The PDK used here is IHP SG13G2 with a modified .lib file: the timing, capacitance and power values were changed, while the .lef, .gds and wire RC files are unchanged. All results below are for the modified .lib, and differ from what the original PDK gives.

**config.mk**
```make
export PLATFORM = ihp-sg13g2
export DESIGN_NAME = byte_striping_tx
export DESIGN_NICKNAME = d
export VERILOG_FILES = /design/src/rtl/byte_striping_tx.sv
export SDC_FILE = /design/constraint.sdc
export NUM_CORES = 1
export LEC_CHECK = 0
export BUFFER_PORTS_ARGS = -buffer_cell sg13g2_buf_2
export CAP_MARGIN = 20
export CORE_MARGIN = 20
export CORE_UTILIZATION = 51
export CTS_CLUSTER_SIZE = 7
export DETAILED_ROUTE_END_ITERATION = 16
export GPL_TIMING_DRIVEN = 0
export LIB_FILES = /design/modified/sg13g2_stdcell_typ_1p20V_25C.lib
export PLACE_DENSITY = 0.79
export SETUP_SLACK_MARGIN = 0.5
export SLEW_MARGIN = 25
export SYNTH_ARGS = -nofsm -noshare
export SYNTH_HDL_FRONTEND = slang
export SYNTH_SLANG_ARGS = --single-unit
```
**constraint.sdc**
```tcl
create_clock -name clk_2f -period 1.2 [get_ports clk_2f]
set_input_delay 0.24 -clock clk_2f [delete_from_list [all_inputs] [get_ports clk_2f]]
set_output_delay 0.24 -clock clk_2f [all_outputs]
set_load 0.02 [all_outputs]
```
**src/rtl/byte_striping_tx.sv**
```systemverilog
// byte_striping_tx: splits one byte stream into even/odd lanes, flushing a lone even byte after FLUSH_CYCLES idle cycles.
// Optional parity outputs enabled by defining BYTE_STRIPING_TX_PARITY_EN.
module byte_striping_tx #(
    parameter int unsigned FLUSH_CYCLES = 2
) (
    input  logic       clk_2f,
    input  logic       reset,
    input  logic [7:0] data_in,
    input  logic       valid_in,
    output logic [7:0] lane_0,
    output logic       valid_0,
    output logic [7:0] lane_1,
    output logic       valid_1,
`ifdef BYTE_STRIPING_TX_PARITY_EN
    output logic       parity_0,
    output logic       parity_1,
`endif
    output logic       holding
);
    typedef enum logic {IDLE, HOLD} state_t;
    localparam logic [3:0] FLUSH = 4'(FLUSH_CYCLES);
    state_t     state_q, state_d;
    logic [7:0] hold_q, hold_d, lane_0_q, lane_0_d, lane_1_q, lane_1_d;
    logic [3:0] cnt_q, cnt_d;
    logic       valid_0_q, valid_0_d, valid_1_q, valid_1_d;
    logic       flush;
    // The idle cycle that reaches FLUSH_CYCLES is the one that emits the lone byte.
    assign flush = (FLUSH != 4'd0) && (cnt_q + 4'd1 == FLUSH);
    always_comb begin
        state_d   = state_q;
        hold_d    = hold_q;
        cnt_d     = cnt_q;
        lane_0_d  = 8'h00;
        lane_1_d  = 8'h00;
        valid_0_d = 1'b0;
        valid_1_d = 1'b0;
        if (state_q == IDLE) begin
            if (valid_in) begin
                hold_d  = data_in;
                cnt_d   = 4'd0;
                state_d = HOLD;
            end
        end else if (valid_in) begin
            lane_0_d  = hold_q;
            lane_1_d  = data_in;
            valid_0_d = 1'b1;
            valid_1_d = 1'b1;
            cnt_d     = 4'd0;
            state_d   = IDLE;
        end else if (flush) begin
            lane_0_d  = hold_q;
            valid_0_d = 1'b1;
            cnt_d     = 4'd0;
            state_d   = IDLE;
        end else if (cnt_q != 4'hF) begin
            cnt_d = cnt_q + 4'd1;
        end
    end
    always_ff @(posedge clk_2f or posedge reset) begin
        if (reset) begin
            state_q   <= IDLE;
            hold_q    <= 8'h00;
            cnt_q     <= 4'd0;
            lane_0_q  <= 8'h00;
            lane_1_q  <= 8'h00;
            valid_0_q <= 1'b0;
            valid_1_q <= 1'b0;
        end else begin
            state_q   <= state_d;
            hold_q    <= hold_d;
            cnt_q     <= cnt_d;
            lane_0_q  <= lane_0_d;
            lane_1_q  <= lane_1_d;
            valid_0_q <= valid_0_d;
            valid_1_q <= valid_1_d;
        end
    end
`ifdef BYTE_STRIPING_TX_PARITY_EN
    logic parity_0_q, parity_1_q;
    // Lane data is zero when invalid, so parity is zero then too.
    always_ff @(posedge clk_2f or posedge reset) begin
        if (reset) begin
            parity_0_q <= 1'b0;
            parity_1_q <= 1'b0;
        end else begin
            parity_0_q <= ^lane_0_d;
            parity_1_q <= ^lane_1_d;
        end
    end
    assign parity_0 = parity_0_q;
    assign parity_1 = parity_1_q;
`endif
    assign lane_0  = lane_0_q;
    assign lane_1  = lane_1_q;
    assign valid_0 = valid_0_q;
    assign valid_1 = valid_1_q;
    assign holding = (state_q == HOLD);
endmodule

```
**ihp-sg13g2_excerpts/config.mk**
```make
# Excerpt of ihp-sg13g2/config.mk
# The design's config.mk overrides what is set with ?=.
export DONT_USE_CELLS += \
sg13g2_lgcp_1 \
sg13g2_sighold \
sg13g2_slgcp_1 \
sg13g2_dfrbp_2
export IO_PLACER_V ?= Metal2
export IO_PLACER_H ?= Metal3
export CORE_MARGIN ?= 17.5
export PLACE_DENSITY ?= 0.65
export MIN_ROUTING_LAYER    ?= Metal2
export MAX_ROUTING_LAYER    ?= Metal5
```
**ihp-sg13g2_excerpts/tech.lef**
```lef
# Excerpt of ihp-sg13g2/lef/sg13g2_tech.lef
LAYER Metal2
  TYPE ROUTING ;
  DIRECTION VERTICAL ;
  PITCH 0.48 ;
  WIDTH 0.20 ;
END Metal2
LAYER Metal3
  TYPE ROUTING ;
  DIRECTION HORIZONTAL ;
  PITCH 0.42 ;
  WIDTH 0.20 ;
END Metal3
LAYER Metal4
  TYPE ROUTING ;
  DIRECTION VERTICAL ;
  PITCH 0.48 ;
  WIDTH 0.20 ;
END Metal4
LAYER Metal5
  TYPE ROUTING ;
  DIRECTION HORIZONTAL ;
  PITCH 0.42 ;
  WIDTH 0.20 ;
END Metal5
# Excerpt of ihp-sg13g2/lef/sg13g2_stdcell.lef
SITE CoreSite
  CLASS CORE ;
  SIZE 0.48 BY 3.78 ;
END CoreSite
```
**ihp-sg13g2_excerpts/setRC.tcl**
```tcl
# Excerpt of ihp-sg13g2/setRC.tcl
# kohm/um and pF/um, for estimates until the routed wires are extracted.
set_layer_rc -layer Metal2 -resistance 2.53519E-03 -capacitance 1.69121E-04
set_layer_rc -layer Metal3 -resistance 1.54329E-03 -capacitance 1.82832E-04
set_layer_rc -layer Metal4 -resistance 6.31424E-04 -capacitance 1.66454E-04
set_layer_rc -layer Metal5 -resistance 6.84051E-04 -capacitance 8.57431E-05
set_wire_rc -signal -resistance 2.07259E-03 -capacitance 1.73072E-04
set_wire_rc -clock -resistance 2.48603E-03 -capacitance 1.44812E-04
```
**ihp-sg13g2_excerpts/modified/cells.lib**
```liberty
/* modified .lib (not the original values) */
/* An excerpt, not the whole library; the values are the modified ones that the flow read. Cells:
   for some kinds of gate, the type with the most instances after synthesis (run 1). Some cells of
   the worst setup path after layout (run 1) are included. Some of that path's arcs have their delay
   table, with only the index points near the path's slews and loads. The other tables are samples,
   cut to their first index points. Everything else is left out. */
/* /design/modified/sg13g2_stdcell_typ_1p20V_25C.lib (modified) */
library (sg13g2_stdcell_typ_1p20V_25C) {
  delay_model : table_lookup;
  capacitive_load_unit (1,pf);
  leakage_power_unit : "1pW";
  time_unit : "1ns";
  voltage_unit : "1V";
  nom_voltage : 1.2;
  power_lut_template (POWER_7x7ds1) {
    variable_1 : input_transition_time;
    variable_2 : total_output_net_capacitance;
  }
  lu_table_template (TIMING_DELAY_7x7ds1) {
    variable_1 : input_net_transition;
    variable_2 : total_output_net_capacitance;
  }
  power_lut_template (passive_POWER_7x1ds1) {
    variable_1 : input_transition_time;
  }
  cell (sg13g2_a21oi_1) {
    area : 9.072;
    cell_leakage_power : 182.018;
    pin (Y) {
      direction : "output";
      function : "!((A1*A2)+B1)";
      timing () {
        related_pin : "A1";
        timing_sense : negative_unate;
        timing_type : combinational;
        cell_rise (TIMING_DELAY_7x7ds1) {
          index_1 ("0.0186, 0.0966");
          index_2 ("0.001, 0.0234");
          values ( \
            "0.050663, 0.192999", \
            "0.0784596, 0.228055" \
          );
        }
      }
    }
    pin (A1) {
      direction : "input";
      capacitance : 0.00265225;
      rise_capacitance : 0.00262761;
      fall_capacitance : 0.00267689;
    }
    pin (A2) {
      direction : "input";
      capacitance : 0.00268355;
      rise_capacitance : 0.00272432;
      fall_capacitance : 0.00264278;
    }
    pin (B1) {
      direction : "input";
      capacitance : 0.0025329;
      rise_capacitance : 0.00259494;
      fall_capacitance : 0.00247086;
    }
  }
  cell (sg13g2_and2_1) {
    area : 9.072;
    cell_leakage_power : 213.296;
    pin (X) {
      direction : "output";
      function : "(A*B)";
      timing () {
        related_pin : "A";
        timing_sense : positive_unate;
        timing_type : combinational;
        cell_rise (TIMING_DELAY_7x7ds1) {
          index_1 ("0.0186, 0.0966, 0.174");
          index_2 ("0.001, 0.0234");
          values ( \
            "0.0656345, 0.133731", \
            "0.0975023, 0.166563", \
            "0.118415, 0.188293" \
          );
        }
      }
      internal_power () {
        related_pin : "B";
        rise_power (POWER_7x7ds1) {
          index_1 ("0.0186, 0.0966, 0.174");
          index_2 ("0.001, 0.0234, 0.039");
          values ( \
            "0.00834359, 0.00877333, 0.00877584", \
            "0.00808036, 0.00846505, 0.00856791", \
            "0.00803241, 0.00835308, 0.00839019" \
          );
        }
      }
    }
    pin (A) {
      direction : "input";
      capacitance : 0.00256799;
      rise_capacitance : 0.00256981;
      fall_capacitance : 0.00256615;
    }
    pin (B) {
      direction : "input";
      capacitance : 0.00256148;
      rise_capacitance : 0.00261539;
      fall_capacitance : 0.00250757;
    }
  }
  cell (sg13g2_buf_1) {
    area : 7.2576;
    pin (X) {
      direction : "output";
      function : "A";
      timing () {
        related_pin : "A";
        timing_sense : positive_unate;
        timing_type : combinational;
        cell_rise (TIMING_DELAY_7x7ds1) {
          index_1 ("0.0186, 0.0966");
          index_2 ("0.001, 0.0234");
          values ( \
            "0.0516889, 0.119928", \
            "0.0862933, 0.155197" \
          );
        }
      }
    }
    pin (A) {
      direction : "input";
      capacitance : 0.00219549;
      rise_capacitance : 0.00222395;
      fall_capacitance : 0.00216703;
    }
  }
  cell (sg13g2_buf_2) {
    area : 9.072;
    cell_leakage_power : 279.579;
    pin (X) {
      direction : "output";
      function : "A";
      timing () {
        related_pin : "A";
        timing_sense : positive_unate;
        timing_type : combinational;
        cell_rise (TIMING_DELAY_7x7ds1) {
          index_1 ("0.0186, 0.0966");
          index_2 ("0.001, 0.0468, 0.078");
          values ( \
            "0.058311, 0.13125, 0.176766", \
            "0.0972487, 0.171312, 0.216778" \
          );
        }
      }
    }
    pin (A) {
      direction : "input";
      capacitance : 0.00254068;
      rise_capacitance : 0.00258311;
      fall_capacitance : 0.00249825;
    }
  }
  cell (sg13g2_dfrbpq_1) {
    area : 48.9888;
    cell_leakage_power : 816.826;
    pin (Q) {
      direction : "output";
      function : "IQ";
    }
    pin (CLK) {
      direction : "input";
      capacitance : 0.00271429;
      rise_capacitance : 0.00290996;
      fall_capacitance : 0.002486;
      internal_power () {
        rise_power (passive_POWER_7x1ds1) {
          index_1 ("0.0186, 0.0966, 0.174");
          values ( \
            "0.00762229, 0.00735574, 0.00737396" \
          );
        }
      }
    }
    pin (D) {
      direction : "input";
      capacitance : 0.00139123;
      rise_capacitance : 0.00138134;
      fall_capacitance : 0.00140113;
    }
    pin (RESET_B) {
      direction : "input";
      capacitance : 0.00498493;
      rise_capacitance : 0.00499466;
      fall_capacitance : 0.00497681;
    }
    ff (IQ,IQN) {
      clear : "RESET_B'";
      clocked_on : "CLK";
      next_state : "D";
    }
  }
  cell (sg13g2_dfrbpq_2) {
    area : 50.8032;
    pin (Q) {
      direction : "output";
      function : "IQ";
      timing () {
        related_pin : "CLK";
        timing_sense : non_unate;
        timing_type : rising_edge;
        cell_rise (TIMING_DELAY_7x7ds1) {
          index_1 ("0.0186, 0.0966");
          index_2 ("0.001, 0.0468, 0.078");
          values ( \
            "0.177528, 0.2536, 0.299772", \
            "0.21733, 0.293392, 0.33953" \
          );
        }
      }
    }
    pin (CLK) {
      direction : "input";
      capacitance : 0.00272348;
      rise_capacitance : 0.00291949;
      fall_capacitance : 0.0024948;
    }
    pin (D) {
      direction : "input";
      capacitance : 0.00139481;
      rise_capacitance : 0.00138506;
      fall_capacitance : 0.00140458;
    }
    pin (RESET_B) {
      direction : "input";
      capacitance : 0.00502811;
      rise_capacitance : 0.00503826;
      fall_capacitance : 0.00501965;
    }
    ff (IQ,IQN) {
      clear : "RESET_B'";
      clocked_on : "CLK";
      next_state : "D";
    }
  }
  cell (sg13g2_inv_1) {
    area : 5.4432;
    cell_leakage_power : 73.0837;
    pin (Y) {
      direction : "output";
      function : "!(A)";
      timing () {
        related_pin : "A";
        timing_sense : negative_unate;
        timing_type : combinational;
        cell_rise (TIMING_DELAY_7x7ds1) {
          index_1 ("0.0186, 0.0966, 0.174");
          index_2 ("0.001, 0.0234, 0.039");
          values ( \
            "0.0187139, 0.0772562, 0.116605", \
            "0.0362484, 0.115915, 0.156831", \
            "0.045008, 0.146537, 0.192226" \
          );
        }
      }
    }
    pin (A) {
      direction : "input";
      capacitance : 0.0026954;
      rise_capacitance : 0.00274405;
      fall_capacitance : 0.00264677;
    }
  }
  cell (sg13g2_mux2_1) {
    area : 18.144;
    cell_leakage_power : 337.484;
    pin (X) {
      direction : "output";
      function : "(!S*A0)+(S*A1)";
      timing () {
        related_pin : "A0";
        timing_sense : positive_unate;
        timing_type : combinational;
        cell_rise (TIMING_DELAY_7x7ds1) {
          index_1 ("0.0186, 0.0966");
          index_2 ("0.001, 0.0234");
          values ( \
            "0.0552114, 0.104564", \
            "0.0800298, 0.129615" \
          );
        }
      }
      internal_power () {
        related_pin : "S";
        rise_power (POWER_7x7ds1) {
          index_1 ("0.0186, 0.0966, 0.174");
          index_2 ("0.001, 0.0234, 0.039");
          values ( \
            "0.00707988, 0.00737675, 0.0073982", \
            "0.00700864, 0.00729045, 0.007336", \
            "0.0069843, 0.00721089, 0.00725894" \
          );
        }
      }
    }
    pin (A0) {
      direction : "input";
      capacitance : 0.00225225;
      rise_capacitance : 0.00228664;
      fall_capacitance : 0.00221784;
    }
    pin (A1) {
      direction : "input";
      capacitance : 0.00233653;
      rise_capacitance : 0.00237079;
      fall_capacitance : 0.00230228;
    }
    pin (S) {
      direction : "input";
      capacitance : 0.00409075;
      rise_capacitance : 0.00412824;
      fall_capacitance : 0.00405326;
    }
  }
  cell (sg13g2_nand2_1) {
    area : 7.2576;
    cell_leakage_power : 99.1196;
    pin (Y) {
      direction : "output";
      function : "!(A*B)";
      timing () {
        related_pin : "A";
        timing_sense : negative_unate;
        timing_type : combinational;
        cell_rise (TIMING_DELAY_7x7ds1) {
          index_1 ("0.0186, 0.0966");
          index_2 ("0.001, 0.0234");
          values ( \
            "0.0129493, 0.0495104", \
            "0.0249122, 0.0738224" \
          );
        }
      }
    }
    pin (A) {
      direction : "input";
      capacitance : 0.0023376;
      rise_capacitance : 0.00237139;
      fall_capacitance : 0.00230382;
    }
    pin (B) {
      direction : "input";
      capacitance : 0.00241228;
      rise_capacitance : 0.00250778;
      fall_capacitance : 0.00231676;
    }
  }
  cell (sg13g2_nor2_1) {
    area : 7.2576;
    cell_leakage_power : 162.53;
    pin (Y) {
      direction : "output";
      function : "!(A+B)";
      timing () {
        related_pin : "A";
        timing_sense : negative_unate;
        timing_type : combinational;
        cell_rise (TIMING_DELAY_7x7ds1) {
          index_1 ("0.0186, 0.0966");
          index_2 ("0.001, 0.0234");
          values ( \
            "0.0427869, 0.176375", \
            "0.0669228, 0.208121" \
          );
        }
      }
    }
    pin (A) {
      direction : "input";
      capacitance : 0.00212848;
      rise_capacitance : 0.00210853;
      fall_capacitance : 0.00214843;
    }
    pin (B) {
      direction : "input";
      capacitance : 0.00204334;
      rise_capacitance : 0.00209494;
      fall_capacitance : 0.00199174;
    }
  }
  cell (sg13g2_o21ai_1) {
    area : 9.072;
    cell_leakage_power : 189.96;
    pin (Y) {
      direction : "output";
      function : "!((A1+A2)*B1)";
      timing () {
        related_pin : "A1";
        timing_sense : negative_unate;
        timing_type : combinational;
        cell_rise (TIMING_DELAY_7x7ds1) {
          index_1 ("0.0186, 0.0966, 0.174");
          index_2 ("0.001, 0.0234, 0.039");
          values ( \
            "0.062831, 0.210209, 0.311125", \
            "0.0896274, 0.24067, 0.341852", \
            "0.107051, 0.266739, 0.368291" \
          );
        }
      }
    }
    pin (A1) {
      direction : "input";
      capacitance : 0.00246123;
      rise_capacitance : 0.00252885;
      fall_capacitance : 0.00239361;
    }
    pin (A2) {
      direction : "input";
      capacitance : 0.00243864;
      rise_capacitance : 0.0025751;
      fall_capacitance : 0.00230217;
    }
    pin (B1) {
      direction : "input";
      capacitance : 0.00234303;
      rise_capacitance : 0.00240872;
      fall_capacitance : 0.00227734;
    }
  }
}
```
The following results are with the modified .lib, not the original.
## The excerpt's cells in the synthesized netlist (run 1)

Cells by type:

| library cell | number | total area (µm²) |
|---|---|---|
| dfrbpq_1 | 31 | 1518.7 |
| nor2_1 | 11 | 79.8 |
| and2_1 | 10 | 90.7 |
| nand2_1 | 9 | 65.3 |
| mux2_1 | 8 | 145.2 |
| inv_1 | 3 | 16.3 |
| a21oi_1 | 2 | 18.1 |
| buf_2 | 2 | 18.1 |
| o21ai_1 | 2 | 18.1 |
| buf_1 | 1 | 7.3 |
| types not in the excerpt (8) | 13 | 134.3 |
| total | 92 | 2112.0 |

## Worst setup path after layout (run 1), arc by arc

Extracted parasitics: loads include the wires, and delays are computed at the effective capacitance, not at the whole load.

- Path type: reg2reg
- Clock arrival at the launching flip-flop: 0.2246 ns

Arc by arc:

| library cell | timing arc | edge in and out | input wire delay (ns) | slew at the input (ns) | fanout | load (pF) | arc delay (ns) | output arrival (ns) |
|---|---|---|---|---|---|---|---|---|
| dfrbpq_2 | CLK -> Q | rise -> rise | 0.0000 | 0.0478 | 4 | 0.0217 | 0.2268 | 0.4514 |
| buf_1 | A -> X | rise -> rise | 0.0001 | 0.0595 | 2 | 0.0079 | 0.0908 | 0.5423 |
| and2_1 | B -> X | rise -> rise | 0.0001 | 0.0436 | 1 | 0.0044 | 0.0902 | 0.6326 |
| buf_2 | A -> X | rise -> rise | 0.0000 | 0.0327 | 2 | 0.0143 | 0.0865 | 0.7191 |
| buf_8 | A -> X | rise -> rise | 0.0001 | 0.0414 | 8 | 0.0363 | 0.0838 | 0.8030 |
| and2_1 | A -> X | rise -> rise | 0.0005 | 0.0325 | 1 | 0.0068 | 0.0890 | 0.8926 |

- Arrival time: 0.8926 ns
- Data required time: 1.3077 ns
- Setup slack: 0.4150 ns

The following results are with the modified .lib, not the original.
==> results by group, run 1 <==
Detailed routing
  • Post-DR vias/cell: approximately 5.5
  • 1st-iter DRT viols: 27
  • Via count: 812
  • Post-DRT Antenna Nets: 0
  • First-pass iteration count of the detailed router: 4
  • Drt drc: 0
  • Total routed wirelength: between 3000 and 4000 um
  • WL/cell: ~25 um

Clock tree
  • Num CTS Buffers: 9
  • Longest Clk Path Bufs: 2
  • CTS tree: built
  • CTS Root Cell: buf_2
  • Clock Pin Slew Worst Setup and Hold Paths: approximately 50 ps
  • Clock sink count: 31
  • H-tree depth: 3
  • Clock Latency Late Sink: about 230 ps
  • # hold bufs at CTS: 0

Synthesis
  • Ranking of synthesized cells by area: dfrbpq_1 (72%), mux2_1 (6.9%), and2_1 (4.3%)
  • Syn avg cell area: roughly 23 um2
  • Ys Warns: 1
  • Synth Register Bits: 31
  • Synth area leader: dfrbpq_1
  • Seq/Total Area, Yosys: 0.7191
  • Syn_nets: around 100
  • Instance count of the mapped netlist: 92
  • Cell variety after synth: 18
  • Cell Area, Synth: 0.002112 mm2
  • Post-synth top area share: 0.7191

Layout
  • Area growth from synthesis to layout: 40.64%
  • Design Area, Final: 0.002970 mm2
  • FF/Latch Area: roughly 0.0015 mm2
  • Count of nets after finishing: 160
  • # diodes: 0
  • Multi-input gate area: a little under 600 um2
  • Share of layout cells above drive strength 1: 0.4459
  • Fillers: 138

Place
  • DP Wirelength: 2583 um
  • Placed Instance Area: roughly 0.0024 mm2
  • Gpl congestion: approximately 0.48
  • Input/output buffers: 29

Global route
  • Global-route wire length before repair: 5666 um
  • Global Route Usage Sum: 0.05036
  • Congestion Overflow GR: 0
  • Vias in the first global route: 832
  • Largest net degree at the start of global routing: 9
  • Antenna violations before repair: 0

Setup path
  • Critical path required time: 1310 ps
  • Crit path kind: reg -> reg
  • Worst Path Max Fanout: 8
  • Crit start category: flop
  • Setup crit end kind: flop
  • Crit path DAT: 890 ps

Die
  • I/O pins: 30
  • CORE AREA: roughly 0.0039 mm2
  • Die extent in x: approximately 100 um
  • Number of tapcells: 0
  • Full die area: roughly 0.011 mm2
  • # rows: 16
  • Height of the die: 104.4 um
  • Initial Utilization: 0.5470

Min path
  • Hold crit path type: in -> reg

STA
  • Slew headroom: 0.9138
  • Pins over their fanout limit: 0
  • Peak Freq: 1.274 GHz
  • Period utilization: 0.6541
  • Final Hold Viols: 0
  • Final Max Slew Viols: 0
  • Fin crit period: 785.0 ps
  • Setup violators final: 0
  • Final setup TNS: 0 ps
  • Worst-Margin Slew: roughly 220 ps
  • RSZ-0062 raised after global routing: yes
  • Final Skew: between 7 and 8 ps

Power and ir drop
  • Leak: 131.3 nW
  • Peak supply drop: 0.002705 V
  • PwrDens: between 600 and 700 mW/mm2

Job
  • MaxCap Viol Count: 0

Run status
  • Outcome: completed
## cells by family after synthesis
family / share of synthesized area
compound gates: 0.03093
buf+inv: 0.01976
flops: 0.7191
mux: 0.06873
simple gates: 0.1615
## power breakdown
part	switching, mW	internal (mW)
sequential	0.0550	1.10
clock	0.211	0.130
combinational	0.168	0.242
## cell type report
cell class,instances,area share
Multi-Input combinational cell,55,0.1955
Timing Repair Buffer,46,0.2382
Buffer,3,0.01344
Clock inverter,1,0.001833
Sequential cell,31,0.5174
Inverter,3,0.006109
Clock buffer,9,0.02749
## state kept, by name, indices dropped and copies added (netlist names)
| register | flops |
|---|---|
| valid_1 | 1 |
| hold_q | 8 |
| lane_1 | 8 |
| cnt_q | 4 |
| valid_0 | 1 |
| holding | 1 |
| lane_0 | 8 |
## final timing paths
kind | from | end | slack, ps | cells past startpoint
worst max-delay path | holding | lane_1[7] | 420 | 5
worst min-delay path | data_in[0] | lane_1[0] | 170 | 2
worst max register to register | holding | lane_1[7] | 420 | 5
worst min register to register | hold_q[2] | lane_0[2] | 280 | 2
max in group asynchronous | reset | lane_0[6] | 510 | 4
min in group asynchronous | reset | valid_0 | 390 | 3
## cells in the final DEF, fill, tap and decap left out, types with 2 or more instances in the layout
| cell type | n |
|---|---|
| nor2b_1 | 3 |
| buf_2 | 25 |
| nor2_2 | 3 |
| inv_1 | 3 |
| buf_4 | 2 |
| buf_8 | 19 |
| and2_1 | 10 |
| dfrbpq_1 | 21 |
| nor2_1 | 8 |
| dfrbpq_2 | 10 |
| nand3_1 | 2 |
| buf_1 | 11 |
| nand2_1 | 9 |
| o21ai_1 | 2 |
| mux2_1 | 8 |
| a21oi_2 | 2 |
## synthesized netlist by cell type
cell type   n
a21oi_1     2
nand2b_1    2
o21ai_1     2
nor2_1     11
a21oi_2     1
and2_1     10
mux2_1      8
buf_1       1
nor2b_2     1
nand2_1     9
nor3_1      2
buf_2       2
dfrbpq_1   31
nand4_1     1
nand3_1     2
inv_1       3
a221oi_1    1
nor2b_1     3
## per-layer routing
metal   global-route usage  part of all wire  wire length [um]
Metal5                   0                 0                 0
Metal4                   0             0.016                58
Metal3             0.06865              0.37              1399
Metal2              0.1431              0.61              2281
## metrics by stage
step                hold WS (ps)  total power [mW]  utilization  setup WS [ps]  instances
floorplan                  241.8             1.301            -          507.6         92
global placement           248.3             1.394       0.6156          383.9        121
detailed placement         253.3             1.421       0.6325          81.34        130
CTS                        149.1             1.854       0.7171          406.1        146
global route               144.2             2.006       0.7693          370.3        148
finish                     168.0             1.910       0.7693          415.0        148
## worst max-delay path: stages (launching register included)
cell	delay, ps
dfrbpq_2	230
buf_1	90
and2_1	90
buf_2	90
buf_8	80
and2_1	90
## what timing repair did
| item | in CTS | in global routing |
|---|---|---|
| pin swaps | 1 | 10 |
| hold endpoints to repair | 0 | 0 |
| gates resized for setup | 25 | 24 |
| setup buffers | 6 | 2 |
| setup endpoints to repair | 51 | 57 |
Power figures use the tool's default switching activity.
==> inputs of run 2 (changes only) <==
- clock period: 1.2 -> 0.8 ns (I/O delays scaled with it)
The following results are with the modified .lib, not the original.
==> results by group, run 2 (synthesis results as in run 1) <==
Place
  • Dpl cells: 130
  • Input/output buffers: 29
  • Gpl congestion: ~0.5
  • DP Wirelength: roughly 2600 um
  • Worst slack, placed: -321.8 ps

Setup path
  • Crit Reg-Reg Startpoint: holding
  • Max stage delay on crit path: around 250 ps
  • CP Depth: 4
  • Setup crit end kind: flop
  • Reg2Reg Setup Slack: -10 ps
  • Reg2Reg Depth: 4
  • Critical path required time: just under 900 ps
  • Crit path kind: reg -> reg
  • Crit path DAT: around 900 ps
  • Worst path cell trace: buf_2 -> buf_1 -> nand4_1 -> a21oi_1
  • Crit path max-delay cell type: dfrbpq_2
  • Worst Path Max Fanout: 6
  • Crit start category: flop
  • RR Endpoint: cnt_q[3]
  • Cell family with most CP delay: flip-flops
  • CP bufs+invs: 2

Clock tree
  • Clock sink count: 31
  • Clock Pin Slew Worst Setup and Hold Paths: approximately 70 ps
  • Num CTS Buffers: 9
  • # hold bufs at CTS: 0
  • CTS tree: built
  • Longest Clk Path Bufs: 2
  • H-tree depth: 3
  • CTS Root Cell: buf_2
  • Clock Latency Late Sink: around 240 ps

Detailed routing
  • Post-DR vias/cell: a little over 6
  • First-pass iteration count of the detailed router: 4
  • WL/cell: 32.21 um
  • Drt drc: 0
  • 1st-iter DRT viols: 55
  • Via count: between 900 and 1000
  • Total routed wirelength: ~5100 um
  • Post-DRT Antenna Nets: 0

Global route
  • Congestion Overflow GR: 0
  • Global Route Usage Sum: 0.06187
  • Vias in the first global route: 956
  • Global-route wire length before repair: just under 7000 um
  • Antenna violations before repair: 0
  • Largest net degree at the start of global routing: 9

Min path
  • Sink of the worst hold path: lane_1[2]
  • Hold depth: 2
  • Hold crit path type: in -> reg
  • HP Start: data_in[2]

STA
  • Worst-Margin Slew: about 120 ps
  • Final setup TNS: -12.72 ps
  • Period utilization: 1.016
  • Final Skew: 18.31 ps
  • Setup violators final: 1
  • Final Max Slew Viols: 0
  • Final setup margin: -12.72 ps
  • Peak Freq: 1.230 GHz
  • Slew headroom: 0.9534
  • Pins over their fanout limit: 0
  • Fin crit period: between 800 and 900 ps
  • Final Hold Viols: 0
  • RSZ-0062 raised after global routing: yes

Layout
  • Most frequent cells in the layout: buf_2 (23), buf_8 (22), dfrbpq_2 (17), dfrbpq_1 (14), buf_1 (13)
  • Fillers: 81
  • Most common cell after layout, fill and taps aside: buf_2
  • Final cell count without fillers: 159
  • Share of layout cells above drive strength 1: 0.5660
  • # diodes: 0
  • Area growth from synthesis to layout: 65.46%
  • Final core utilization: 0.9051
  • Count of nets after finishing: around 170

Die
  • Die extent in x: ~100 um
  • Height of the die: between 100 and 150 um
  • # rows: 16
  • CORE AREA: between 0.003 and 0.004 mm2
  • I/O pins: 30
  • Full die area: about 0.011 mm2
  • Number of tapcells: 0
  • Initial Utilization: 0.5470

Run status
  • Outcome: finished, violations left
  • Failing checks: setup timing

Power and ir drop
  • Peak supply drop: about 0.01 V
  • Leak: about 110 nW
  • PwrDens: 910.8 mW/mm2
  • Total power: approximately 3.2 mW

Job
  • MaxCap Viol Count: 0
## run 2: cell count changes in the layout (fill, tap and decap cells not counted), moves of 3 or more
| cell | delta |
|---|---|
| buf_16 | +9 |
| nor2_2 | +7 |
| buf_8 | +3 |
| dfrbpq_2 | +7 |
| nor2_1 | -7 |
| dfrbpq_1 | -7 |
## run 2: through the flow
stage / hold slack [ps] / cell area [um2]
finish: 71.39 / 3495
global placement: 251.8 / 2459
floorplan: 216.4 / 2195
CTS: 76.51 / 3353
global route: 52.16 / 3495
detailed placement: 254.7 / 2524
## run 2: how the worst max path moves through the flow
stage / from / end / slack [ps]
floorplan: holding / lane_1[0] / 180
global placement: cnt_q[3] / lane_0[7] / 140
detailed placement: reset / lane_0[6] / -320
CTS: holding / holding / 70
global route: holding / cnt_q[3] / -40
finish: holding / cnt_q[3] / -10
## run 2: area by class of cell
| cell class | instances | area, um2 | area share |
|---|---|---|---|
| inverter | 3 | 45.36 | 0.01298 |
| multi-input combinational | 55 | 604.2 | 0.1729 |
| sequential | 31 | 1550 | 0.4434 |
| clock buffer | 14 | 117.9 | 0.03375 |
| clock inverter | 1 | 5.443 | 0.001558 |
| buffer | 3 | 70.76 | 0.02025 |
| timing repair buffer | 52 | 1101 | 0.3152 |
## run 2: routing by layer
layer,share of wire,wire [um],global-route usage
Metal4,0.057,294,0.004527
Metal3,0.39,2016,0.08573
Metal5,0,0,0
Metal2,0.55,2811,0.1693
## run 2: worst register-to-register path: cells and delay by family, from the launching register on
family	cells	stage delay, ps
AOI/OAI and AO/OA	1	120
buffers and inverters	2	200
and+or+nand+nor	1	80
DFF	1	250
## run 2: what timing repair did
item	in CTS	in global routing
resized for setup	63	13
setup endpoints to repair	81	76
pin swaps	3	1
setup buffers	10	4
## run 2: report_power, final
| group | total, mW | internal (mW) | switching [mW] |
|---|---|---|---|
| Combinational | 0.818 | 0.494 | 0.324 |
| Sequential | 1.75 | 1.66 | 0.0902 |
| Clock | 0.614 | 0.256 | 0.357 |
| Total | 3.18 | 2.41 | 0.772 |
==> inputs of run 3 (changes only) <==
- PLACE_DENSITY: 0.79 -> unset
- PLACE_DENSITY_LB_ADDON: unset -> 0.08
The following results are with the modified .lib, not the original.
==> results by group, run 3 (synthesis results as in run 1) <==
Run status
  • Outcome: completed

STA
  • Worst-Margin Slew: about 100 ps
  • RSZ-0062 raised after global routing: yes
  • Pins over their fanout limit: 0
  • Period utilization: 0.9481
  • Peak Freq: around 1.3 GHz
  • Fin crit period: ~760 ps
  • Final Hold Viols: 0
  • Slew headroom: 0.9585
  • Final Skew: roughly 17 ps
  • Final Max Slew Viols: 0
  • Setup violators final: 0

Setup path
  • Worst path cell trace: buf_1 -> buf_8 -> buf_8 -> nand2b_1 -> o21ai_1
  • Crit path max-delay cell type: dfrbpq_2
  • Max stage delay on crit path: between 200 and 250 ps
  • Cell family with most CP delay: buffers and inverters
  • Crit path kind: reg -> reg
  • Crit start category: flop
  • Critical path required time: roughly 890 ps
  • Setup crit end kind: flop
  • CP bufs+invs: 3
  • Worst Path Max Fanout: 8
  • Crit path DAT: about 850 ps
  • Most used cell, CP: buf_8

Place
  • Placed Instance Area: 0.002517 mm2
  • Input/output buffers: 29
  • Gpl congestion: 0.4878
  • DP Wirelength: between 2000 and 3000 um

Die
  • Number of tapcells: 0
  • Die extent in x: ~100 um
  • Full die area: approximately 0.011 mm2
  • # rows: 16
  • CORE AREA: between 0.003 and 0.004 mm2
  • I/O pins: 30
  • Height of the die: roughly 100 um
  • Initial Utilization: 0.5470

Layout
  • Area growth from synthesis to layout: 53.69%
  • Most frequent cells in the layout: buf_8 (23), buf_2 (20), dfrbpq_2 (17), dfrbpq_1 (14), and2_1 (10)
  • Final core utilization: 0.8407
  • Most common cell after layout, fill and taps aside: buf_8
  • # diodes: 0
  • Fillers: ~130
  • Share of layout cells above drive strength 1: 0.5270
  • Count of nets after finishing: 158
  • Design Area, Final: 0.003246 mm2

Job
  • MaxCap Viol Count: 0

Global route
  • GR Util Metal3: 0.07468
  • Global Route Usage Sum: 0.05259
  • GR Layer Usage Metal2: 0.1453
  • Busiest grt layer: Metal2
  • GR Util Metal4: 0
  • Antenna violations before repair: 0
  • Global-route wire length before repair: ~5800 um
  • Vias in the first global route: roughly 800
  • Congestion Overflow GR: 0
  • Largest net degree at the start of global routing: 9

Clock tree
  • CTS tree: built
  • Num CTS Buffers: 9
  • Longest Clk Path Bufs: 2
  • H-tree depth: 3
  • Clock Pin Slew Worst Setup and Hold Paths: about 60 ps
  • # hold bufs at CTS: 0
  • CTS Root Cell: buf_2
  • Clock sink count: 31
  • Clock Latency Late Sink: 240 ps

Detailed routing
  • Drt drc: 0
  • WL/cell: between 20 and 30 um
  • 1st-iter DRT viols: 23
  • Post-DR vias/cell: between 5 and 6
  • Post-DRT Antenna Nets: 0
  • Via count: ~800
  • First-pass iteration count of the detailed router: 4
  • Total routed wirelength: about 3800 um

Power and ir drop
  • Leak: around 120 nW
  • PwrDens: slightly above 900 mW/mm2
  • Peak supply drop: between 0.006 and 0.007 V

Min path
  • Hold crit path type: in -> reg
==> run 3: path summary, 6_finish.rpt <==
path                             from   endpoint  slack [ps]  cells past startpoint
max                           holding    holding          40                      5
min                        data_in[7]  lane_1[7]          80                      2
max reg2reg                   holding    holding          40                      5
min reg2reg                 hold_q[5]  lane_0[5]         270                      2
max in group asynchronous       reset  lane_1[1]         480                      4
min in group asynchronous       reset    valid_0         140                      2
==> run 3: timing repair <==
action | 4_1_cts | 5_1_grt
pin swaps | 1 | 2
cloned | 0 | 0
endpoints found under the setup margin | 80 | 50
setup buffers | 4 | 3
gates resized for setup | 55 | 7
==> run 3: layout make-up <==
cell class / count / area (um2) / share of cell area
Buffer: 3 / 70.76 / 0.02180
Clock buffer: 11 / 96.16 / 0.02963
Clock inverter: 1 / 5.443 / 0.001677
Inverter: 3 / 45.36 / 0.01397
Multi-Input combinational cell: 55 / 584.2 / 0.1800
Sequential cell: 31 / 1550 / 0.4774
Timing Repair Buffer: 44 / 894.5 / 0.2756
==> run 3: worst register-to-register path, stage by stage (launching register included) <==
cell and delay (ps):
dfrbpq_2 240, buf_1 110, buf_8 80, buf_8 70, nand2b_1 30, o21ai_1 90
==> run 3: power by group <==
part	internal, mW	switching, mW
Sequential	1.66	0.0840
Combinational	0.440	0.277
Clock	0.220	0.345
Total	2.32	0.706
==> run 3: metal layers <==
layer	vias up	routed length, um
Metal5	-	0
Metal4	0	58
Metal3	10	1556
Metal2	373	2213
Metal1	433	-
==> run 3: through the flow <==
step	setup WS (ps)	TNS [ps]	instances	hold WS, ps	total power [mW]
after floorplan	181.2	0	92	216.4	1.991
after global placement	135.0	0	121	251.9	2.137
after detailed placement	-215.5	-4082	129	253.0	2.168
after CTS	57.51	0	145	61.07	2.962
after global routing	10.82	0	148	37.36	3.161
final	41.55	0	148	76.07	3.028
